### src/rtl/out_alu_control_unit_pkg.sv
// Shared definitions for the ALU return-path control unit: field widths, op tags and
// the FIFO_OUT word layout.
package out_alu_control_unit_pkg;

  localparam int unsigned DATA_SIZE      = 16;
  localparam int unsigned ID_SIZE        = 8;
  localparam int unsigned OPERATION_SIZE = 2;
  localparam int unsigned FIFO_OUT_WIDTH = DATA_SIZE + ID_SIZE + OPERATION_SIZE;

  localparam int unsigned OP_OFFSET   = 0;
  localparam int unsigned ID_OFFSET   = OPERATION_SIZE;
  localparam int unsigned DATA_OFFSET = OPERATION_SIZE + ID_SIZE;

  // Same encodings as the input-side control unit.
  localparam logic [OPERATION_SIZE-1:0] OP_ADD = 2'b01;
  localparam logic [OPERATION_SIZE-1:0] OP_MUL = 2'b10;

  typedef enum logic {
    SrcAdd = 1'b0,
    SrcMul = 1'b1
  } src_e;

  function automatic logic [FIFO_OUT_WIDTH-1:0] pack_word(
    input logic [DATA_SIZE-1:0]      result,
    input logic [ID_SIZE-1:0]        id,
    input logic [OPERATION_SIZE-1:0] op
  );
    logic [FIFO_OUT_WIDTH-1:0] word;
    word = '0;
    word[OP_OFFSET +: OPERATION_SIZE] = op;
    word[ID_OFFSET +: ID_SIZE]        = id;
    word[DATA_OFFSET +: DATA_SIZE]    = result;
    return word;
  endfunction

endpackage

### src/rtl/out_alu_control_unit_result_hold_reg.sv
// One-entry result buffer with valid/ready capture and an external clear, used once per
// ALU unit on the return path.
module result_hold_reg #(
  parameter int unsigned DataWidth = 16,
  parameter int unsigned IdWidth   = 8
) (
  input  logic                 clk_i,
  input  logic                 rst_i,
  input  logic                 valid_i,
  input  logic [DataWidth-1:0] result_i,
  input  logic [IdWidth-1:0]   id_i,
  output logic                 ready_o,
  input  logic                 clear_i,
  output logic                 hold_valid_o,
  output logic [DataWidth-1:0] result_o,
  output logic [IdWidth-1:0]   id_o
);

  logic                 valid_q, valid_d;
  logic [DataWidth-1:0] result_q;
  logic [IdWidth-1:0]   id_q;
  logic                 load;

  // Only an empty buffer accepts, so load and clear never coincide.
  assign ready_o = ~valid_q & ~rst_i;
  assign load    = valid_i & ready_o;

  always_comb begin
    valid_d = valid_q;
    if (load) begin
      valid_d = 1'b1;
    end else if (clear_i) begin
      valid_d = 1'b0;
    end
  end

  always_ff @(posedge clk_i) begin
    if (rst_i) begin
      valid_q  <= 1'b0;
      result_q <= '0;
      id_q     <= '0;
    end else begin
      valid_q <= valid_d;
      if (load) begin
        result_q <= result_i;
        id_q     <= id_i;
      end
    end
  end

  assign hold_valid_o = valid_q;
  assign result_o     = result_q;
  assign id_o         = id_q;

endmodule

### src/rtl/out_alu_control_unit.sv
// Return-path control unit: buffers one adder and one multiplier result, arbitrates
// round-robin and writes tagged words into FIFO_OUT without ever overflowing it.
module out_alu_control_unit
  import out_alu_control_unit_pkg::*;
#(
  parameter int unsigned CNT_SIZE = 16
) (
  input  logic                      clk,
  input  logic                      rst,
  input  logic                      a_valid_result,
  input  logic [DATA_SIZE-1:0]      a_result,
  input  logic [ID_SIZE-1:0]        id_add_res,
  output logic                      a_ready_result,
  input  logic                      m_valid_result,
  input  logic [DATA_SIZE-1:0]      m_result,
  input  logic [ID_SIZE-1:0]        id_mul_res,
  output logic                      m_ready_result,
  input  logic                      full_out,
  output logic                      w_en_out,
  output logic [FIFO_OUT_WIDTH-1:0] fifo_out_data,
  output logic [CNT_SIZE-1:0]       res_cnt
);

  logic                 a_hold_valid, m_hold_valid;
  logic [DATA_SIZE-1:0] a_hold_result, m_hold_result;
  logic [ID_SIZE-1:0]   a_hold_id, m_hold_id;

  logic grant_ok, grant_add, grant_mul;

  src_e                      last_grant_q, last_grant_d;
  logic                      w_en_q, w_en_d;
  logic [FIFO_OUT_WIDTH-1:0] data_q, data_d;
  logic [CNT_SIZE-1:0]       cnt_q, cnt_d;

  result_hold_reg #(
    .DataWidth (DATA_SIZE),
    .IdWidth   (ID_SIZE)
  ) u_add_hold (
    .clk_i        (clk),
    .rst_i        (rst),
    .valid_i      (a_valid_result),
    .result_i     (a_result),
    .id_i         (id_add_res),
    .ready_o      (a_ready_result),
    .clear_i      (grant_add),
    .hold_valid_o (a_hold_valid),
    .result_o     (a_hold_result),
    .id_o         (a_hold_id)
  );

  result_hold_reg #(
    .DataWidth (DATA_SIZE),
    .IdWidth   (ID_SIZE)
  ) u_mul_hold (
    .clk_i        (clk),
    .rst_i        (rst),
    .valid_i      (m_valid_result),
    .result_i     (m_result),
    .id_i         (id_mul_res),
    .ready_o      (m_ready_result),
    .clear_i      (grant_mul),
    .hold_valid_o (m_hold_valid),
    .result_o     (m_hold_result),
    .id_o         (m_hold_id)
  );

  // The idle cycle after each write lets full_out catch up before the next decision.
  assign grant_ok = ~full_out & ~w_en_q;

  always_comb begin
    grant_add = 1'b0;
    grant_mul = 1'b0;
    if (grant_ok) begin
      if (a_hold_valid && (!m_hold_valid || last_grant_q == SrcMul)) begin
        grant_add = 1'b1;
      end else if (m_hold_valid) begin
        grant_mul = 1'b1;
      end
    end
  end

  always_comb begin
    last_grant_d = last_grant_q;
    w_en_d       = grant_add | grant_mul;
    data_d       = data_q;
    cnt_d        = cnt_q;
    if (grant_add) begin
      last_grant_d = SrcAdd;
      data_d       = pack_word(a_hold_result, a_hold_id, OP_ADD);
    end else if (grant_mul) begin
      last_grant_d = SrcMul;
      data_d       = pack_word(m_hold_result, m_hold_id, OP_MUL);
    end
    if (w_en_d && cnt_q != {CNT_SIZE{1'b1}}) begin
      cnt_d = cnt_q + CNT_SIZE'(1);
    end
  end

  always_ff @(posedge clk) begin
    if (rst) begin
      last_grant_q <= SrcMul;
      w_en_q       <= 1'b0;
      data_q       <= '0;
      cnt_q        <= '0;
    end else begin
      last_grant_q <= last_grant_d;
      w_en_q       <= w_en_d;
      data_q       <= data_d;
      cnt_q        <= cnt_d;
    end
  end

  assign w_en_out      = w_en_q;
  assign fifo_out_data = data_q;
  assign res_cnt       = cnt_q;

endmodule

### config.mk
export PLATFORM = ihp-sg13g2
export DESIGN_NAME = out_alu_control_unit
export DESIGN_NICKNAME = d
export VERILOG_FILES = /design/src/rtl/out_alu_control_unit_pkg.sv /design/src/rtl/out_alu_control_unit_result_hold_reg.sv /design/src/rtl/out_alu_control_unit.sv
export SDC_FILE = /design/constraint.sdc
export NUM_CORES = 1
export LEC_CHECK = 0
export ABC_AREA = 1
export BUFFER_PORTS_ARGS = -buffer_cell sg13g2_buf_2
export CAP_MARGIN = 10
export CORE_MARGIN = 17
export CORE_UTILIZATION = 45
export CTS_CLUSTER_DIAMETER = 60
export DETAILED_ROUTE_END_ITERATION = 10
export GPL_TIMING_DRIVEN = 0
export PLACE_DENSITY = 0.72
export SYNTH_ARGS = -nofsm -noshare
export SYNTH_HDL_FRONTEND = slang
export SYNTH_SLANG_ARGS = --single-unit
### constraint.sdc
create_clock -name clk -period 1.7 [get_ports clk]
set_input_delay 0.425 -clock clk [delete_from_list [all_inputs] [get_ports clk]]
set_output_delay 0.425 -clock clk [all_outputs]
set_load 0.01 [all_outputs]
==> summary.md, run 1 <==
| Metric | Value |
|---|---|
| Hold_ws | `0.254 ns` |
| Post-DP HPWL | `13300 um` |
| Post-Layout Cell Count | `around 730` |
| Area delta synth->final | `32.6%` |
| Reg power frac | `around 65%` |
| Top cell type's share of synthesized area | `around 60%` |
| Max-cap violations | `0` |
| Metal3 wire len | `7180 um` |
| Mapped Cells | `465` |
| Fin crit share | `102%` |
| YS warnings | `1` |
| Headroom to the max-slew limit | `between 90% and 100%` |
| DR vias/cell | `5.27` |
| Crit-path cells | `nand2_2 -> nor3_2 -> buf_1 -> nand4_1 -> buf_2 -> nor3_2 -> nand4_1 -> nor3_2 -> nand3_1 -> buf_4 -> buf_8 -> buf_1 -> nand3_1 -> nand2_1 -> nor2_1` |
| DRT Metal2 WL | `9410 um` |
| GPL Wtd Cong | `slightly above 0.5` |
| Worst Clk Skew | `0.00919 ns` |
| Max Root-Sink Buffers | `2` |
| Most frequent cell after synthesis | `dfrbpq_1` |
| Max Fclk | `578 MHz` |
| Slew at the pin with the worst max-slew slack | `roughly 0.23 ns` |
| Die height | `165 um` |
| CTS H-tree lvls | `4` |
| Clk network pwr share | `25.2%` |
| Sw frac | `17.9%` |
| Failing checks | `fanout limit, setup timing` |
| Area of the die | `between 20000 and 30000 sq um` |
| Ranking of synthesized cells by area | `dfrbpq_1 (59%), nand3_1 (7.6%), o21ai_1 (6.4%), inv_1 (4.5%), nand2_1 (4.2%)` |
| Most frequent CP cell | `nor3_2` |
| Clock buffer count from CTS | `17` |
| Outcome | `finished, violations left` |
| Detailed Routing Iterations Pass 1 | `4` |
| Largest net degree at the start of global routing | `17` |
| Combinational family with the most area after synthesis | `simple AND/OR/NAND/NOR gates` |
| Psw | `around 890 uW` |
| CP Max Fanout | `3` |
| All-Layer GR Usage | `8.68%` |
| Ys flop type | `dfrbpq_1` |
| Clock sinks | `between 90 and 100` |
| Pins Over Slew Limit | `0` |
| Antenna fix cells | `0` |
| Crit-path max cell delay | `0.19 ns` |
| Mux share of post-synthesis cell area | `0%` |
| Maximum vdd drop | `roughly 5.6 mV` |
| Commonest cells in the netlist | `dfrbpq_1 (94), nand3_1 (65), inv_1 (64), o21ai_1 (55), nand2_1 (45)` |
| Slowest CP cell | `dfrbpq_2` |
| DR WL/cell | `approximately 24 um` |
| Pre-CTS setup slack | `-0.503 ns` |
| Hold buffer count at CTS | `0` |
| Clock root buffer | `buf_4` |
| Final core occ | `61.3%` |
| Crit. End Element | `register` |
| Tapcell Cnt | `0` |
| Final setup fails | `1` |
| Share of layout cells above drive strength 1 | `21.7%` |
| Fin Setup TNS | `-0.0300 ns` |
| Hold WC Path Type | `input port to register` |
| Power per standard cell area | `485 nW/um^2` |
| Rows | `34` |
| Tot Pwr | `4.99 mW` |
| Initial antenna violation count | `0` |
| Max-fanout violation count | `1` |
| Clock slew at reported path FFs | `0.04 ns` |
| Synth Register Bits | `94` |
| Initial core utilization | `46.2%` |
| Clk Latency, worst-skew pair | `0.34 ns` |
| Synth area leader | `dfrbpq_1` |
| Setup WS post-layout | `-0.0300 ns` |
| Compound-cell area share of the yosys netlist | `13.8%` |
| 1st-iter DRT viols | `~240` |
| Critical path's top delay family | `simple AND/OR/NAND/NOR gates` |
| Startpoint types | `register` |
| Final Cell Area | `10300 sq um` |
| Overflow left after global routing | `0` |
| ANT nets after route | `0` |
| Number of global-route vias before repair | `3937` |
| WS Path Type | `register to register` |
| Worst path bufs/invs | `5` |
| Wire length on Metal4 | `653 um` |
| Simple-gate portion of the synthesized area | `16.6%` |
| First-pass GRT wire length | `26100 um` |
| Dpl cell area | `9510 sq um` |
| Syn Area/Cell | `16.7 sq um` |
| Leak Pwr | `455 nW` |
| Core area | `16800 sq um` |
| Post-synthesis xor/xnor area fraction | `1.87%` |
| Final hold vios | `0` |
| Netlist cell types | `25` |
| Arrival @ worst endpoint | `1.94 ns` |
| Min cycle time layout | `1.73 ns` |
| Die X | `165 um` |
| I/O Pins | `98` |
| DRC errors left | `0` |
| CTS tree | `built` |
| Power share of the combinational group | `9.7%` |
| Fin nets | `782` |
| Internal power | `4.09 mW` |
| RSZ-0062 raised after global routing | `true` |
| PortBufs | `96` |
| Inst Count DP | `just under 700` |
| Post-synthesis sequential area ratio | `59.4%` |
| Final WL | `17200 um` |
| WP data required | `1.91 ns` |
| Vias | `3845` |
| Synthesized area | `roughly 7800 sq um` |
## logic make-up (layout without fill, tap and decap cells)
family	Yosys count	in the layout
AND/OR/NAND/NOR	150	150
XOR/XNOR	10	10
buffers and inverters	97	268
other	1	94
AO/OA/AOI/OAI	113	113
flip-flops	94	94
## flip-flops by register name (all words and copies together) (netlist names)
register and count:
u_mul_hold.hold_valid_o 1, u_mul_hold.result_o 16, u_add_hold.result_o 16, w_en_out 1, u_add_hold.id_o 8, fifo_out_data 26
last_grant_q 1, res_cnt 16, u_add_hold.hold_valid_o 1, u_mul_hold.id_o 8
## repair_timing
action                                  in CTS  in global routing
endpoints found under the setup margin      16                 16
setup buffers                               23                  6
cloned                                       0                  0
pin swaps                                    6                 10
gates resized for setup                      7                 21
## tightest hold or removal path, cell delays in order
cell     delay [ns]
buf_2          0.06
inv_1          0.03
o21ai_1        0.05
## cells in the final DEF, fill, tap and decap left out, types with 3 or more instances in the layout
| cell type | instances |
|---|---|
| nor3_2 | 3 |
| nand2_1 | 40 |
| inv_1 | 65 |
| xnor2_1 | 9 |
| nor2_2 | 10 |
| nand3_1 | 65 |
| nand2b_1 | 3 |
| a21oi_1 | 30 |
| a22oi_1 | 24 |
| inv_2 | 3 |
| tiehi | 94 |
| dfrbpq_1 | 91 |
| a21oi_2 | 4 |
| dfrbpq_2 | 3 |
| buf_2 | 103 |
| buf_1 | 72 |
| nor2_1 | 19 |
| buf_8 | 19 |
| o21ai_1 | 55 |
| nand2_2 | 7 |
## power by group through the flow
stage / clock network [mW] / logic, mW / registers (mW)
3_3_place_gp: 0 / 0.403 / 3.27
5_1_grt: 1.37 / 0.541 / 3.25
4_1_cts: 1.28 / 0.456 / 3.24
2_1_floorplan: 0 / 0.241 / 3.27
3_5_place_dp: 0 / 0.439 / 3.28
6_report: 1.26 / 0.484 / 3.25
## metal layers
metal | up-vias | share of wire (%) | track usage [%]
Metal5 | - | 0 | 0
Metal4 | 0 | 3.8 | 0.438
Metal3 | 95 | 42 | 12.7
Metal2 | 1692 | 55 | 22.8
Metal1 | 2058 | - | -
## worst paths after layout
path                            end  slack (ns)  cells past startpoint             start
max reg2reg              res_cnt[9]       -0.03                     15        res_cnt[0]
min          u_mul_hold.result_o[6]        0.25                      3       m_result[6]
max                      res_cnt[9]       -0.03                     15        res_cnt[0]
min reg2reg        fifo_out_data[0]        0.29                      2  fifo_out_data[0]
## area by class of cell
type | count | area [sq um]
sequential | 94 | 4610
multi-input combinational | 273 | 2560
clock buffer | 17 | 392
tie | 94 | 682
inverter | 67 | 383
timing repair buffer | 152 | 1390
clock inverter | 2 | 10.9
fill | 899 | 6500
buffer | 30 | 254
Power figures use the tool's default switching activity.
==> run 2: changes to the inputs <==
--- a/config.mk
+++ b/config.mk
@@ -9,11 +9,10 @@
 export BUFFER_PORTS_ARGS = -buffer_cell sg13g2_buf_2
 export CAP_MARGIN = 10
 export CORE_MARGIN = 17
-export CORE_UTILIZATION = 45
+export CORE_UTILIZATION = 30
 export CTS_CLUSTER_DIAMETER = 60
 export DETAILED_ROUTE_END_ITERATION = 10
 export GPL_TIMING_DRIVEN = 0
-export PLACE_DENSITY = 0.72
 export SYNTH_ARGS = -nofsm -noshare
 export SYNTH_HDL_FRONTEND = slang
 export SYNTH_SLANG_ARGS = --single-unit
==> summary.md, run 2 (synthesis gave the netlist of run 1 again) <==
| Metric | Value |
|---|---|
| Slew at the pin with the worst max-slew slack | `0.220 ns` |
| Outcome | `finished, violations left` |
| Max-fanout violation count | `1` |
| Crit. End Element | `register` |
| Largest net degree at the start of global routing | `17` |
| Vias | `roughly 3800` |
| Most frequent CP cell | `nor3_2` |
| Hold_sp | `fifo_out_data[1]` |
| Min cycle time layout | `~1.7 ns` |
| Clock buffer count from CTS | `17` |
| RSZ-0062 raised after global routing | `true` |
| DRT Metal2 WL | `9580 um` |
| Hold WC Path Type | `register to register` |
| WP data required | `between 1.5 and 2 ns` |
| Initial antenna violation count | `0` |
| Setup WS post-layout | `0.0237 ns` |
| Most common cell after layout, fill and taps aside | `buf_2` |
| Metal3 wire len | `8280 um` |
| Maximum vdd drop | `7.56 mV` |
| DR vias/cell | `5.14` |
| Most frequent cells in the layout | `buf_2 (103), tiehi (94), dfrbpq_1 (90)` |
| Worst path bufs/invs | `4` |
| Area delta synth->final | `37.4%` |
| Antenna fix cells | `0` |
| Startpoint types | `register` |
| CTS tree | `built` |
| Critical path's top delay family | `simple AND/OR/NAND/NOR gates` |
| Crit-path max cell delay | `~0.20 ns` |
| I/O Pins | `approximately 100` |
| Share of layout cells above drive strength 1 | `21.9%` |
| ANT nets after route | `0` |
| Arrival @ worst endpoint | `1.85 ns` |
| Pins Over Slew Limit | `0` |
| WS Path Type | `register to register` |
| Detailed Routing Iterations Pass 1 | `4` |
| Power per standard cell area | `547 nW/um^2` |
| CTS H-tree lvls | `4` |
| Initial core utilization | `30.5%` |
| Fin crit share | `98.6%` |
| Clock root buffer | `buf_8` |
| Overflow left after global routing | `0` |
| Clock slew at reported path FFs | `~0.030 ns` |
| DRC errors left | `0` |
| Core area | `25500 sq um` |
| Rows | `42` |
| Final hold vios | `0` |
| All-Layer GR Usage | `under 10%` |
| Reg2reg end | `res_cnt[13]` |
| Final WL | `18200 um` |
| Fin nets | `784` |
| Slowest CP cell | `dfrbpq_2` |
| Reg2Reg Depth | `13` |
| Reg2reg setup slack | `0.02 ns` |
| Hold path endpoint | `fifo_out_data[1]` |
| Pre-CTS setup slack | `-0.424 ns` |
| Die X | `195 um` |
| Max Fclk | `597 MHz` |
| Number of global-route vias before repair | `4062` |
| DR WL/cell | `24.9 um` |
| Max-cap violations | `0` |
| CP Max Fanout | `4` |
| Number of flip-flops in the largest register | `26` |
| Hold_ws | `approximately 0.29 ns` |
| PortBufs | `96` |
| R2R Path Start | `res_cnt[2]` |
| Leak Pwr | `roughly 1000 nW` |
| Headroom to the max-slew limit | `91.2%` |
| Worst Clk Skew | `around 0.012 ns` |
| Die height | `195 um` |
| Max Root-Sink Buffers | `2` |
| Area of the die | `37900 sq um` |
| Wire length on Metal4 | `343 um` |
| Post-DP HPWL | `13900 um` |
| 1st-iter DRT viols | `125` |
| GPL Wtd Cong | `0.526` |
| Crit-path cells | `inv_4 -> nor3_2 -> nand4_1 -> buf_2 -> nor3_2 -> nand4_1 -> nor3_2 -> nand3_1 -> buf_4 -> nand2_2 -> buf_8 -> nand2_2 -> a21oi_2` |
| Tapcell Cnt | `0` |
| Clk Latency, worst-skew pair | `0.30 ns` |
| Hold path depth | `2` |
| Final setup fails | `0` |
| Clock sinks | `94` |
| Failing checks | `fanout limit` |
| First-pass GRT wire length | `27500 um` |
| Hold buffer count at CTS | `0` |
run 2: power by group:
part | switching [mW] | total [mW] | internal (mW)
combinational | 0.291 | 0.493 | 0.202
sequential | 0.0629 | 3.25 | 3.19
clock | 0.676 | 2.09 | 1.41
run 2: worst reg2reg max path: stages, from the launching register on:
cell and delay [ns]:
dfrbpq_2 0.20, inv_4 0.03, nor3_2 0.12, nand4_1 0.17, buf_2 0.13, nor3_2 0.08, nand4_1 0.18, nor3_2 0.14
nand3_1 0.09, buf_4 0.10, nand2_2 0.09, buf_8 0.11, nand2_2 0.04, a21oi_2 0.06
run 2: routing by layer:
metal | part of all wire, % | global-route usage, %
Metal2 | 53 | 15.7
Metal5 | 0 | 0
Metal4 | 1.9 | 0
Metal3 | 45 | 10.7
run 2: layout make-up:
| class | count | area [sq um] |
|---|---|---|
| buffer | 30 | 254 |
| clock buffer | 17 | 749 |
| inverter | 67 | 388 |
| clock inverter | 2 | 10.9 |
| multi-input combinational | 273 | 2550 |
| fill | 1596 | 14800 |
| tie | 94 | 682 |
| timing repair buffer | 154 | 1420 |
| sequential | 94 | 4610 |
run 2: metrics by stage:
step	std cells	area (sq um)	TNS (ns)	power [mW]	utilization, %
after floorplan	558	8430	0	3.51	-
after global placement	654	9300	-2.84	3.68	36.5
after detailed placement	683	9510	-8.21	3.72	37.4
after CTS	725	10500	0	5.83	41.1
after global routing	731	10700	-0.688	6.01	41.9
final	731	10700	0	5.83	41.9
run 2: how the worst max path moves through the flow:
stage	end	startpoint	depth (start not counted)	slack [ns]
after floorplan	res_cnt[10]	res_cnt[1]	11	0.008
after global placement	res_cnt[10]	res_cnt[1]	11	-0.21
after detailed placement	res_cnt[9]	res_cnt[1]	13	-0.42
after CTS	res_cnt[12]	w_en_out	11	0.003
after global routing	res_cnt[3]	res_cnt[2]	14	-0.06
final	res_cnt[13]	res_cnt[2]	13	0.02
run 2: what timing repair did:
action / in CTS / in global routing
resized for setup: 6 / 26
gates cloned: 0 / 0
endpoints found under the setup margin: 16 / 17
pin swaps: 6 / 9
setup buffers: 24 / 9
